==> src/rtl/instr_encoder.sv <==
// ---------------------------------------------------------------------------
// instr_encoder
//
// Turns a decoded instruction request (kind, register indices, funct3,
// funct7b5, byte immediate) into a 32-bit RV32I instruction word.
//
// The word is delivered through a single output register using a
// valid/ready handshake. Requests that cannot be encoded legally are still
// accepted. Instead of the requested instruction, they produce a NOP
// (addi x0,x0,0) with out_err raised.
//
// Ports
//   clk        : clock; all state updates on its rising edge
//   reset_n    : asynchronous active-low reset
//   in_valid   : request present
//   in_ready   : encoder accepts the request this cycle
//   in_kind    : 0 lw, 1 sw, 2 R, 3 branch, 4 I-ALU, 5 jal, 6 lui,
//                7 auipc, 8 jalr; 9-15 illegal
//   rd/rs1/rs2 : register indices
//   funct3     : operation select (R, branch, I-ALU only)
//   funct7b5   : sub/sra select for R-type and I-ALU shifts
//   imm        : signed byte immediate (full 32-bit value for lui/auipc)
//   out_valid  : encoded word present
//   out_ready  : consumer takes the word
//   out_instr  : encoded instruction word
//   out_err    : current word is a substituted NOP
//   out_count  : words delivered, wraps at 16 bits
// ---------------------------------------------------------------------------
module instr_encoder (
    input  logic        clk,
    input  logic        reset_n,
    input  logic        in_valid,
    output logic        in_ready,
    input  logic [3:0]  in_kind,
    input  logic [4:0]  rd,
    input  logic [4:0]  rs1,
    input  logic [4:0]  rs2,
    input  logic [2:0]  funct3,
    input  logic        funct7b5,
    input  logic [31:0] imm,
    output logic        out_valid,
    input  logic        out_ready,
    output logic [31:0] out_instr,
    output logic        out_err,
    output logic [15:0] out_count
);

    localparam logic [3:0] KIND_LW     = 4'd0;
    localparam logic [3:0] KIND_SW     = 4'd1;
    localparam logic [3:0] KIND_R      = 4'd2;
    localparam logic [3:0] KIND_BRANCH = 4'd3;
    localparam logic [3:0] KIND_IALU   = 4'd4;
    localparam logic [3:0] KIND_JAL    = 4'd5;
    localparam logic [3:0] KIND_LUI    = 4'd6;
    localparam logic [3:0] KIND_AUIPC  = 4'd7;
    localparam logic [3:0] KIND_JALR   = 4'd8;

    localparam logic [6:0] OP_LOAD   = 7'b0000011;
    localparam logic [6:0] OP_STORE  = 7'b0100011;
    localparam logic [6:0] OP_REG    = 7'b0110011;
    localparam logic [6:0] OP_BRANCH = 7'b1100011;
    localparam logic [6:0] OP_IMM    = 7'b0010011;
    localparam logic [6:0] OP_JAL    = 7'b1101111;
    localparam logic [6:0] OP_LUI    = 7'b0110111;
    localparam logic [6:0] OP_AUIPC  = 7'b0010111;
    localparam logic [6:0] OP_JALR   = 7'b1100111;

    localparam logic [31:0] NOP_WORD = 32'h0000_0013;

    typedef enum logic {
        EMPTY,
        FULL
    } stateT;

    stateT       state;
    stateT       stateNext;
    logic        transfer;
    logic [31:0] encWord;
    logic        encLegal;
    logic        immInI;
    logic        immInB;
    logic        immInJ;
    logic        isShift;

    assign in_ready  = (state == EMPTY) || out_ready;
    assign out_valid = (state == FULL);
    assign transfer  = in_valid && in_ready;

    // Signed range checks on the immediate, shared by several formats.
    // I/S formats hold 12 signed bits, B holds 13 and J holds 21.
    // For B and J the lowest bit is implicit, so it must be zero.
    always_comb begin
        immInI  = ($signed(imm) >= -32'sd2048) && ($signed(imm) <= 32'sd2047);
        immInB  = ($signed(imm) >= -32'sd4096) && ($signed(imm) <= 32'sd4094)
                  && !imm[0];
        immInJ  = ($signed(imm) >= -32'sd1048576) && ($signed(imm) <= 32'sd1048574)
                  && !imm[0];
        isShift = (funct3 == 3'b001) || (funct3 == 3'b101);
    end

    // Field packing for every kind, together with its legality verdict.
    // Shift immediates carry the shift amount in imm[4:0]. The upper
    // immediate bits are then rebuilt from funct7b5, so srai/srli/slli
    // take their variant from the same select as the R-type sub/sra.
    always_comb begin
        encWord  = 32'h0;
        encLegal = 1'b0;
        case (in_kind)
            KIND_LW: begin
                encWord  = {imm[11:0], rs1, 3'b010, rd, OP_LOAD};
                encLegal = immInI;
            end
            KIND_SW: begin
                encWord  = {imm[11:5], rs2, rs1, 3'b010, imm[4:0], OP_STORE};
                encLegal = immInI;
            end
            KIND_R: begin
                encWord  = {1'b0, funct7b5, 5'b00000, rs2, rs1, funct3, rd, OP_REG};
                encLegal = 1'b1;
            end
            KIND_BRANCH: begin
                encWord  = {imm[12], imm[10:5], rs2, rs1, funct3,
                            imm[4:1], imm[11], OP_BRANCH};
                encLegal = immInB && (funct3 != 3'b010) && (funct3 != 3'b011);
            end
            KIND_IALU: begin
                if (isShift) begin
                    encWord  = {1'b0, funct7b5, 5'b00000, imm[4:0], rs1, funct3,
                                rd, OP_IMM};
                    encLegal = (imm[31:5] == 27'd0);
                end else begin
                    encWord  = {imm[11:0], rs1, funct3, rd, OP_IMM};
                    encLegal = immInI;
                end
            end
            KIND_JAL: begin
                encWord  = {imm[20], imm[10:1], imm[11], imm[19:12], rd, OP_JAL};
                encLegal = immInJ;
            end
            KIND_LUI: begin
                encWord  = {imm[31:12], rd, OP_LUI};
                encLegal = (imm[11:0] == 12'd0);
            end
            KIND_AUIPC: begin
                encWord  = {imm[31:12], rd, OP_AUIPC};
                encLegal = (imm[11:0] == 12'd0);
            end
            KIND_JALR: begin
                encWord  = {imm[11:0], rs1, 3'b000, rd, OP_JALR};
                encLegal = immInI;
            end
            default: begin
                encWord  = 32'h0;
                encLegal = 1'b0;
            end
        endcase
    end

    // Output-stage state register.
    always_ff @(posedge clk or negedge reset_n) begin
        if (!reset_n) begin
            state <= EMPTY;
        end else begin
            state <= stateNext;
        end
    end

    // The stage fills on any accepted request.
    // It drains only when the consumer takes the word and no replacement
    // arrives in the same cycle.
    always_comb begin
        stateNext = state;
        case (state)
            EMPTY: begin
                if (transfer) begin
                    stateNext = FULL;
                end
            end
            FULL: begin
                if (out_ready && !transfer) begin
                    stateNext = EMPTY;
                end
            end
            default: begin
                stateNext = EMPTY;
            end
        endcase
    end

    // The word register loads only on a transfer.
    // Because of this, the held word cannot change while the consumer
    // stalls. Illegal requests still occupy a slot, carrying the NOP word.
    always_ff @(posedge clk or negedge reset_n) begin
        if (!reset_n) begin
            out_instr <= 32'h0;
            out_err   <= 1'b0;
        end else if (transfer) begin
            out_instr <= encLegal ? encWord : NOP_WORD;
            out_err   <= !encLegal;
        end
    end

    // Delivered-word counter. It counts every completed output handshake,
    // including error words, and wraps naturally at 16 bits.
    always_ff @(posedge clk or negedge reset_n) begin
        if (!reset_n) begin
            out_count <= 16'h0;
        end else if (out_valid && out_ready) begin
            out_count <= out_count + 16'd1;
        end
    end

endmodule

==> config.mk <==
export PLATFORM = ihp-sg13g2
export DESIGN_NAME = instr_encoder
export DESIGN_NICKNAME = d
export VERILOG_FILES = /design/src/rtl/instr_encoder.sv
export SDC_FILE = /design/constraint.sdc
export NUM_CORES = 1
export LEC_CHECK = 0
export CORE_MARGIN = 25
export CORE_UTILIZATION = 32
export CTS_BUF_LIST = sg13g2_buf_8
export DETAILED_ROUTE_END_ITERATION = 10
export DONT_BUFFER_PORTS = 1
export GPL_TIMING_DRIVEN = 0
export HOLD_SLACK_MARGIN = 0.08
export PLACE_DENSITY_LB_ADDON = 0.3
export SYNTH_ARGS = -nofsm -noshare
export SYNTH_HDL_FRONTEND = slang
export SYNTH_SLANG_ARGS = --single-unit
==> constraint.sdc <==
create_clock -name clk -period 3.15 [get_ports clk]
set_input_delay 0.7875 -clock clk [delete_from_list [all_inputs] [get_ports clk]]
set_output_delay 0.7875 -clock clk [all_outputs]
set_load 0.05 [all_outputs]
==> flow_metrics.env, run 1 <==
export IMPL_status="finished, final reports clean"
export IMPL_fmax_mhz=479
export IMPL_synth_area_per_cell_um2=15.2
export IMPL_cp_top_family="simple AND/OR/NAND/NOR gates"
export IMPL_stdcell_area_um2=5540
export IMPL_p_per_area_nw_per_um2=296
export IMPL_min_delay_start="out_count[15]"
export IMPL_hpwl_um=12300
export IMPL_grt_busiest_layer="Metal2"
export IMPL_dp_cells=357
export IMPL_postCtsResizedCells=0
export IMPL_hold_violations=0
export IMPL_core_um2=15700
export IMPL_synthCells=339
export IMPL_grt_overflow=0
export IMPL_numClockSinks=49
export IMPL_dieWidth_um=177
export IMPL_crit_buf_inv=4
export IMPL_finalSetupViolations=0
export IMPL_power_internal_uw=1220
export IMPL_timing_rr_end="out_instr[21]"
export IMPL_num_tap_cells=0
export IMPL_drv_fanout=0
export IMPL_dpl_instance_area_um2=5290
export IMPL_drt_iter0_markers=137
export IMPL_worstSetupStartpointType="input pin"
export IMPL_ctsHoldBuffers=0
export IMPL_timing_rr_start="out_valid"
export IMPL_antenna_found_initial=0
export IMPL_avgRoutedWirePerCell_um=39.4
export IMPL_post_route_period_util_pct=66.2
export IMPL_synth_top_area_cell="dfrbpq_1"
export IMPL_ys_warn_count=1
export IMPL_hold_path_class="reg2reg"
export IMPL_cts_tree="built"
export IMPL_clk_latency_ns=0.18
export IMPL_grt_pass1_wl_um=20800
export IMPL_period_minus_slack_ns=2.09
export IMPL_rsz0062_at_grt="false"
export IMPL_grt_use_metal2_pct=14.9
export IMPL_portBuffers=0
export IMPL_h_tree_depth=3
export IMPL_cts_buffer_depth=2
export IMPL_maxCapViolCount=0
export IMPL_drtPass1Iterations=5
export IMPL_switching_share_pct=25.7
export IMPL_whs_path_depth=1
export IMPL_dieArea_um2=31300
export IMPL_placementRows=33
export IMPL_crit_required_ns=3.19
export IMPL_grt_start_max_net_pins=50
export IMPL_use_metal3_pct=10.3
export IMPL_p_switching_uw=422
export IMPL_yosysUniqueCellTypes=28
export IMPL_hold_end="out_count[15]"
export IMPL_nFillCells=1053
export IMPL_die_h_um=177
export IMPL_clkTransAtPathRegs_ns=0.03
export IMPL_ys_flop_type="dfrbpq_1"
export IMPL_postCtsSetupRepairBufs=0
export IMPL_worst_slew_pin_slew_ns=0.508
export IMPL_gp_congestion=0.607
export IMPL_synthTopCellsByCount="dfrbpq_1 (49), nand2_1 (41), nor2_1 (35)"
export IMPL_p_leak_uw=0.655
export IMPL_reg2regPathDepth=8
export IMPL_crit_chain="buf_2, buf_1, nor2_1, buf_2, buf_1, nor3_1, a221oi_1, nor3_1"
export IMPL_yosysSeqAreaShare_pct=46.5
export IMPL_grt_pass1_vias=2651
export IMPL_grt_use_metal4_pct=0
export IMPL_grtUsageTotal_pct=6.18
export IMPL_drt_wl_total_um=14700
export IMPL_cts_root_buffer="buf_8"
export IMPL_ir_worst_vdd_mv=4.83
export IMPL_fin_cells=373
export IMPL_syn_cell_area_um2=5160
export IMPL_fin_total_pwr_uw=1640
export IMPL_worst_setup_path_end_kind="register"
export IMPL_path_class="in2reg"
export IMPL_seqPwrFrac_pct=67.8
export IMPL_max_stage_delay_ns=0.43
export IMPL_p_comb_share_pct=8.7
export IMPL_via_per_inst=7.35
export IMPL_crit_path_max_fanout=8
export IMPL_drive_gt1_share_pct=5.90
export IMPL_io_pins=110
export IMPL_finalSetupTns_ns=0
export IMPL_clockPowerShare_pct=23.4
export IMPL_synth_top_area_share_pct=46.5
export IMPL_synth_seq_cells=49
export IMPL_nets=427
export IMPL_route_detailed_drc=0
export IMPL_multi_input_area_um2=2530
export IMPL_ant_nets=0
export IMPL_fin_skew_ns=0.00582
export IMPL_antennaDiodeCount=0
export IMPL_synthToLayoutAreaGrowth_pct=7.39
export IMPL_drv_slew=0
export IMPL_synthTopCellsByArea="dfrbpq_1 (47%), nand2_1 (5.8%), o21ai_1 (5.3%)"
export IMPL_numCtsBuffers=9
export IMPL_vias=2743
export IMPL_synth_most_common_cell="dfrbpq_1"
export IMPL_ff_latch_area_um2=2400
export IMPL_cp_data_arrival_time_ns=2.13
export IMPL_timing_reg2reg_setup_slack_ns=1.32
export IMPL_slew_limit_headroom_pct=79.7
export IMPL_synth_nets=398
export IMPL_crit_slowest_cell="nor3_1"
export IMPL_initial_core_util_pct=32.8
==> kinds of logic (layout without fill, tap and decap cells) <==
| group | count (synthesis) | after routing | synth area share (%) |
|---|---|---|---|
| AO/OA/AOI/OAI | 73 | 73 | 15.0 |
| XOR/XNOR | 16 | 16 | 4.50 |
| buffers and inverters | 29 | 63 | 4.36 |
| flip-flops | 49 | 49 | 46.5 |
| multiplexers | 2 | 2 | 0.704 |
| AND/OR/NAND/NOR | 170 | 170 | 28.9 |
==> metal layers <==
metal / wire length, µm / up-vias
Metal1: - / 1317
Metal2: 7230 / 1325
Metal3: 6820 / 96
Metal4: 587 / 5
Metal5: 54 / -
==> state kept, by name (all words and copies together) (netlist names) <==
name       count
out_valid      1
out_count     16
out_instr     31
out_err        1
==> area by class of cell <==
cell class	instances	share of cell area [%]
multi-input combinational	261	45.7
sequential	49	43.3
clock buffer	9	3.83
buffer	21	3.28
timing repair buffer	18	2.36
inverter	8	0.786
clock inverter	7	0.688
==> placed cells by master (no fill, tap or decap) <==
cell,count
nor2_1,35
nand4_1,14
dfrbpq_1,49
nand2_1,41
o21ai_1,30
nor2b_1,6
nor4_1,9
inv_1,15
buf_8,10
and2_1,4
nor3_1,27
xor2_1,3
a21o_1,2
buf_2,7
mux2_1,2
buf_1,31
a22oi_1,13
nor2b_2,2
xnor2_1,13
and4_1,1
nand2b_1,15
and3_1,4
nor3_2,2
a221oi_1,15
a21oi_1,13
and2_2,1
nand3_1,6
or2_1,3
==> power by group through the flow <==
stage	Combinational, µW	Sequential (µW)	Clock, µW
after floorplan	108	1100	0
after global placement	132	1120	0
after detailed placement	142	1120	0
after CTS	143	1120	398
after global routing	160	1120	422
final	143	1110	384
==> per-stage QoR <==
| step | hold WS (ns) | setup slack [ns] | utilization [%] |
|---|---|---|---|
| CTS | 0.445 | 1.10 | 35.2 |
| global route | 0.455 | 0.935 | 35.2 |
| detailed placement | 0.436 | 0.904 | 33.6 |
| global placement | 0.431 | 1.12 | 32.8 |
| finish | 0.436 | 1.06 | 35.2 |
| floorplan | 0.408 | 1.28 | - |
==> worst max-delay path by stage <==
stage | from | to | slack [ns] | cells past startpoint
global placement | out_ready | out_instr[15] | 1.12 | 6
floorplan | out_ready | in_ready | 1.28 | 1
global route | in_kind[1] | out_instr[24] | 0.94 | 10
CTS | in_kind[0] | out_instr[19] | 1.10 | 8
detailed placement | in_kind[0] | out_instr[19] | 0.90 | 8
finish | in_kind[0] | out_instr[19] | 1.06 | 8
Power figures use the tool's default switching activity.
==> run 2: changes to the inputs <==
clock period = 1.8 ns   (was 3.15 ns; I/O delays follow)
==> run 2 against run 1 <==
Compared with the run above: combinational power grew 77%; sequential share of layout area shrank 0.24 points; final cell count grew 0.54%; wire length hardly changed; critical path depth rose by 2; clock power rose by 76%; critical endpoint is now out_instr[2].
==> flow_metrics.env, run 2 (synthesis gave the netlist of run 1 again) <==
export IMPL_status="finished, final reports clean"
export IMPL_worst_setup_path_end_kind="register"
export IMPL_reg2regPathDepth=6
export IMPL_ant_nets=0
export IMPL_clkTransAtPathRegs_ns=0.03
export IMPL_numCtsBuffers=9
export IMPL_p_per_area_nw_per_um2=516
export IMPL_synthToLayoutAreaGrowth_pct=8.05
export IMPL_finish_utilization_pct=35.4
export IMPL_drv_fanout=0
export IMPL_nFillCells=1044
export IMPL_largest_registers="out_instr: 31 flops, out_count: 16 flops"
export IMPL_worstSetupStartpointType="input pin"
export IMPL_final_common_cell="dfrbpq_1"
export IMPL_gp_congestion=0.607
export IMPL_p_switching_uw=743
export IMPL_placementRows=33
export IMPL_grtUsageTotal_pct=6.18
export IMPL_initial_core_util_pct=32.8
export IMPL_regMostFlops="out_instr"
export IMPL_finalSetupTns_ns=0
export IMPL_power_internal_uw=2130
export IMPL_io_pins=110
export IMPL_clk_latency_ns=0.18
export IMPL_ir_worst_vdd_mv=7.00
export IMPL_hold_violations=0
export IMPL_drive_gt1_share_pct=7.47
export IMPL_fin_skew_ns=0.00573
export IMPL_route_detailed_drc=0
export IMPL_die_h_um=177
export IMPL_p_comb_share_pct=8.8
export IMPL_cts_buffer_depth=2
export IMPL_postLayoutSetupSlackWorst_ns=0.176
export IMPL_avgRoutedWirePerCell_um=39.2
export IMPL_fmax_mhz=616
export IMPL_timing_rr_start="out_count[1]"
export IMPL_portBuffers=0
export IMPL_grt_pass1_vias=2651
export IMPL_worst_slew_pin_slew_ns=0.311
export IMPL_clockPowerShare_pct=23.5
export IMPL_crit_path_max_fanout=8
export IMPL_rsz0062_at_grt="false"
export IMPL_finalSetupViolations=0
export IMPL_drt_wl_total_um=14700
export IMPL_path_class="in2reg"
export IMPL_maxCapViolCount=0
export IMPL_dieArea_um2=31300
export IMPL_core_um2=15700
export IMPL_grt_overflow=0
export IMPL_drt_iter0_markers=175
export IMPL_slew_limit_headroom_pct=87.6
export IMPL_via_per_inst=7.31
export IMPL_dieWidth_um=177
export IMPL_nets=429
export IMPL_grt_pass1_wl_um=20800
export IMPL_antennaDiodeCount=0
export IMPL_largest_reg_flops=31
export IMPL_numClockSinks=49
export IMPL_h_tree_depth=3
export IMPL_cts_tree="built"
export IMPL_timing_rr_end="out_count[15]"
export IMPL_post_route_period_util_pct=90.2
export IMPL_ctsHoldBuffers=0
export IMPL_hold_path_class="in2async"
export IMPL_crit_required_ns=1.86
export IMPL_timing_reg2reg_setup_slack_ns=0.21
export IMPL_period_minus_slack_ns=1.62
export IMPL_switching_share_pct=25.9
export IMPL_grt_start_max_net_pins=50
export IMPL_num_tap_cells=0
export IMPL_hpwl_um=12300
export IMPL_drv_slew=0
export IMPL_antenna_found_initial=0
export IMPL_place_ws_ns=-0.109
export IMPL_vias=2742
export IMPL_p_leak_uw=0.655
export IMPL_layout_common_cells="dfrbpq_1 (48), nand2_1 (41), nor2_1 (35)"
export IMPL_seqPwrFrac_pct=67.7
export IMPL_drtPass1Iterations=4
export IMPL_fin_total_pwr_uw=2870
export IMPL_cp_data_arrival_time_ns=1.68
export IMPL_cts_root_buffer="buf_8"
## run 2: cell types whose count changed in the layout (fill, tap and decap cells not counted)
cell      change
buf_1         -1
nor3_2        +1
nand2b_2      +1
buf_2         +3
dfrbpq_1      -1
nand2b_1      -1
dfrbpq_2      +1
nor3_1        -1
## run 2: layout make-up
cell class | count | area (µm²) | area share (%)
flip-flops and latches | 49 | 2400 | 43.1
plain buffers | 21 | 181 | 3.26
clock buffers | 9 | 212 | 3.81
repair buffers | 20 | 151 | 2.70
inverters | 8 | 43.5 | 0.781
multi-input cells | 261 | 2550 | 45.7
clock inverters | 7 | 38.1 | 0.684
## run 2: power groups by stage
| stage | clock network, µW | logic (µW) | registers, µW |
|---|---|---|---|
| after floorplan | 0 | 190 | 1920 |
| after global placement | 0 | 230 | 1960 |
| after detailed placement | 0 | 249 | 1970 |
| after CTS | 696 | 250 | 1950 |
| after global routing | 738 | 283 | 1970 |
| final | 675 | 253 | 1950 |
## run 2: through the flow
step,std cells,hold slack [ns],instance area (µm²)
2_1_floorplan,339,0.408,5160
3_3_place_gp,339,0.431,5160
3_5_place_dp,357,0.436,5290
4_1_cts,373,0.359,5540
5_1_grt,375,0.351,5570
6_report,375,0.370,5570
## run 2: worst max-delay path by stage
stage                          endpoint  slack, ns          from  cells after the start
after floorplan           out_count[11]       0.32     out_ready                      6
after global placement    out_instr[21]       0.11     out_valid                      6
after detailed placement  out_instr[19]      -0.11    in_kind[0]                      8
after CTS                 out_instr[23]       0.07     out_valid                      8
after global routing      out_count[15]       0.03  out_count[0]                      6
final                      out_instr[2]       0.18    in_kind[3]                     10
## run 2: what timing repair did
| action | in CTS | in global routing |
|---|---|---|
| endpoints found under the hold margin | 0 | 0 |
| endpoints found under the setup margin | 16 | 25 |
| resized for setup | 1 | 5 |
| pin swaps | 0 | 0 |
| cloned | 0 | 0 |
| setup buffers | 0 | 2 |
## run 2: layer usage
metal	routed length (µm)	vias to the layer above	global-route usage, %	part of all wire, %
Metal1	-	1321	-	-
Metal2	7270	1302	14.9	49
Metal3	6810	108	10.3	46
Metal4	532	11	0	3.6
Metal5	88	-	0	0.60
## run 2: worst max-delay path, cell delays in order
cell and delay, ns:
buf_2 0.07, buf_1 0.16, nand2_1 0.08, a22oi_1 0.16, o21ai_1 0.11, a221oi_1 0.17
and3_1 0.15, buf_2 0.10, buf_2 0.14, o21ai_1 0.09
==> run 3: changes to the inputs <==
CORE_ASPECT_RATIO = 1.25   (was not set)
==> run 3 against run 2 <==
Compared with the run above: combinational power is essentially flat; global-route usage grew 0.31 points; non-clock buffer count shrank 2; highest routed layer is now Metal4; clock skew is essentially flat.
==> flow_metrics.env, run 3 (synthesis gave the netlist of run 1 again) <==
export IMPL_status="finished, final reports clean"
export IMPL_holdWs_ns=0.371
export IMPL_startpoint="in_kind[1]"
export IMPL_fin_skew_ns=0.00535
export IMPL_post_route_period_util_pct=95.1
export IMPL_nets=427
export IMPL_route_metal4_wl_um=900
export IMPL_cts_buffer_depth=2
export IMPL_maxCapViolCount=0
export IMPL_ir_worst_vdd_mv=8.05
export IMPL_fmax_mhz=584
export IMPL_dieWidth_um=164
export IMPL_p_per_area_nw_per_um2=517
export IMPL_io_pins=110
export IMPL_largest_registers="out_instr: 31 flops, out_count: 16 flops"
export IMPL_h_tree_depth=3
export IMPL_portBuffers=0
export IMPL_avgRoutedWirePerCell_um=40.0
export IMPL_p_leak_uw=0.657
export IMPL_final_common_cell="dfrbpq_1"
export IMPL_min_delay_start="in_valid"
export IMPL_clk_latency_ns=0.18
export IMPL_largest_reg_flops=31
export IMPL_crit_required_ns=1.85
export IMPL_ctsHoldBuffers=0
export IMPL_timing_reg2reg_setup_slack_ns=0.19
export IMPL_route_detailed_drc=0
export IMPL_worst_setup_path_end_kind="register"
export IMPL_grt_pass1_vias=2673
export IMPL_drt_metal2_wl_um=7390
export IMPL_ant_nets=0
export IMPL_grt_overflow=0
export IMPL_hold_path_class="in2reg"
export IMPL_layout_common_cells="dfrbpq_1 (48), nand2_1 (41), nor2_1 (35)"
export IMPL_stdcell_area_um2=5550
export IMPL_num_tap_cells=0
export IMPL_numClockSinks=49
export IMPL_initial_core_util_pct=32.7
export IMPL_period_minus_slack_ns=1.71
export IMPL_drt_wl_total_um=14900
export IMPL_antennaDiodeCount=0
export IMPL_wl_metal3_um=6630
export IMPL_numCtsBuffers=9
export IMPL_cts_root_buffer="buf_8"
export IMPL_dpl_instance_area_um2=5290
export IMPL_path_class="in2reg"
export IMPL_drv_fanout=0
export IMPL_worstSetupStartpointType="input pin"
export IMPL_synthToLayoutAreaGrowth_pct=7.67
export IMPL_dieArea_um2=31400
export IMPL_finalSetupViolations=0
export IMPL_hpwl_um=12400
export IMPL_slew_limit_headroom_pct=87.1
export IMPL_drt_iter0_markers=150
export IMPL_fin_total_pwr_uw=2870
export IMPL_gp_congestion=0.573
export IMPL_cts_tree="built"
export IMPL_cp_data_arrival_time_ns=1.76
export IMPL_grtUsageTotal_pct=6.49
export IMPL_hold_violations=0
export IMPL_crit_path_max_fanout=8
export IMPL_drive_gt1_share_pct=6.70
export IMPL_vias=2636
export IMPL_placementRows=37
export IMPL_regMostFlops="out_instr"
export IMPL_drv_slew=0
export IMPL_timing_rr_start="out_count[1]"
export IMPL_finish_utilization_pct=35.2
export IMPL_core_um2=15800
export IMPL_rsz0062_at_grt="false"
export IMPL_die_h_um=192
export IMPL_via_per_inst=7.07
export IMPL_grt_start_max_net_pins=50
export IMPL_clkTransAtPathRegs_ns=0.03
export IMPL_drtPass1Iterations=4
export IMPL_grt_pass1_wl_um=21600
export IMPL_worst_slew_pin_slew_ns=0.323
export IMPL_antenna_found_initial=0
export IMPL_postCtsSetupRepairBufs=0
## run 3: changes by cell type in the layout (fill, tap and decap cells not counted), sizes merged
cell	before	now
buf	50	48
## run 3: repair_timing
item | 4_1_cts | 5_1_grt
pin swaps | 0 | 0
endpoints found under the setup margin | 16 | 14
hold endpoints to repair | 0 | 0
cloned | 0 | 0
gates resized for setup | 1 | 2
## run 3: critical path, stage by stage
cell      delay [ns]
buf_8           0.05
buf_1           0.14
nor2b_2         0.21
nand4_1         0.19
a21oi_1         0.10
a221oi_1        0.11
and3_1          0.11
buf_2           0.10
buf_1           0.16
nor3_1          0.13
## run 3: metrics by stage
| step | std cells | setup TNS, ns | setup slack [ns] |
|---|---|---|---|
| floorplan | 339 | 0 | 0.318 |
| global placement | 339 | 0 | 0.114 |
| detailed placement | 357 | -2.15 | -0.142 |
| CTS | 373 | 0 | 0.0454 |
| global route | 373 | 0 | 0.00100 |
| finish | 373 | 0 | 0.0889 |
## run 3: final cells by class
cell class,count,area (µm²)
Inverter,8,43.5
Buffer,21,181
Timing Repair Buffer,18,131
Sequential cell,49,2400
Multi-Input combinational cell,261,2550
Clock inverter,7,38.1
Clock buffer,9,212
Fill cell,1036,10200
## run 3: layer usage
layer   share of wire, %  up-vias  global-route usage [%]
Metal1                 -     1316                       -
Metal2                50     1217                    16.4
Metal5                 0        -                       0
Metal3                44      103                    10.1
Metal4               6.0        0                   0.203
## run 3: power by group
part	switching (µW)	internal, µW
clock	294	380
sequential	305	1640
combinational	141	110
total	740	2130
## run 3: worst paths after layout
| kind | endpoint | cells past startpoint |
|---|---|---|
| max | out_instr[21] | 10 |
| min | out_valid | 1 |
| max reg2reg | out_count[11] | 6 |
| min reg2reg | out_count[15] | 1 |
| max in group asynchronous | out_instr[25] | 0 |
| min in group asynchronous | out_instr[11] | 0 |
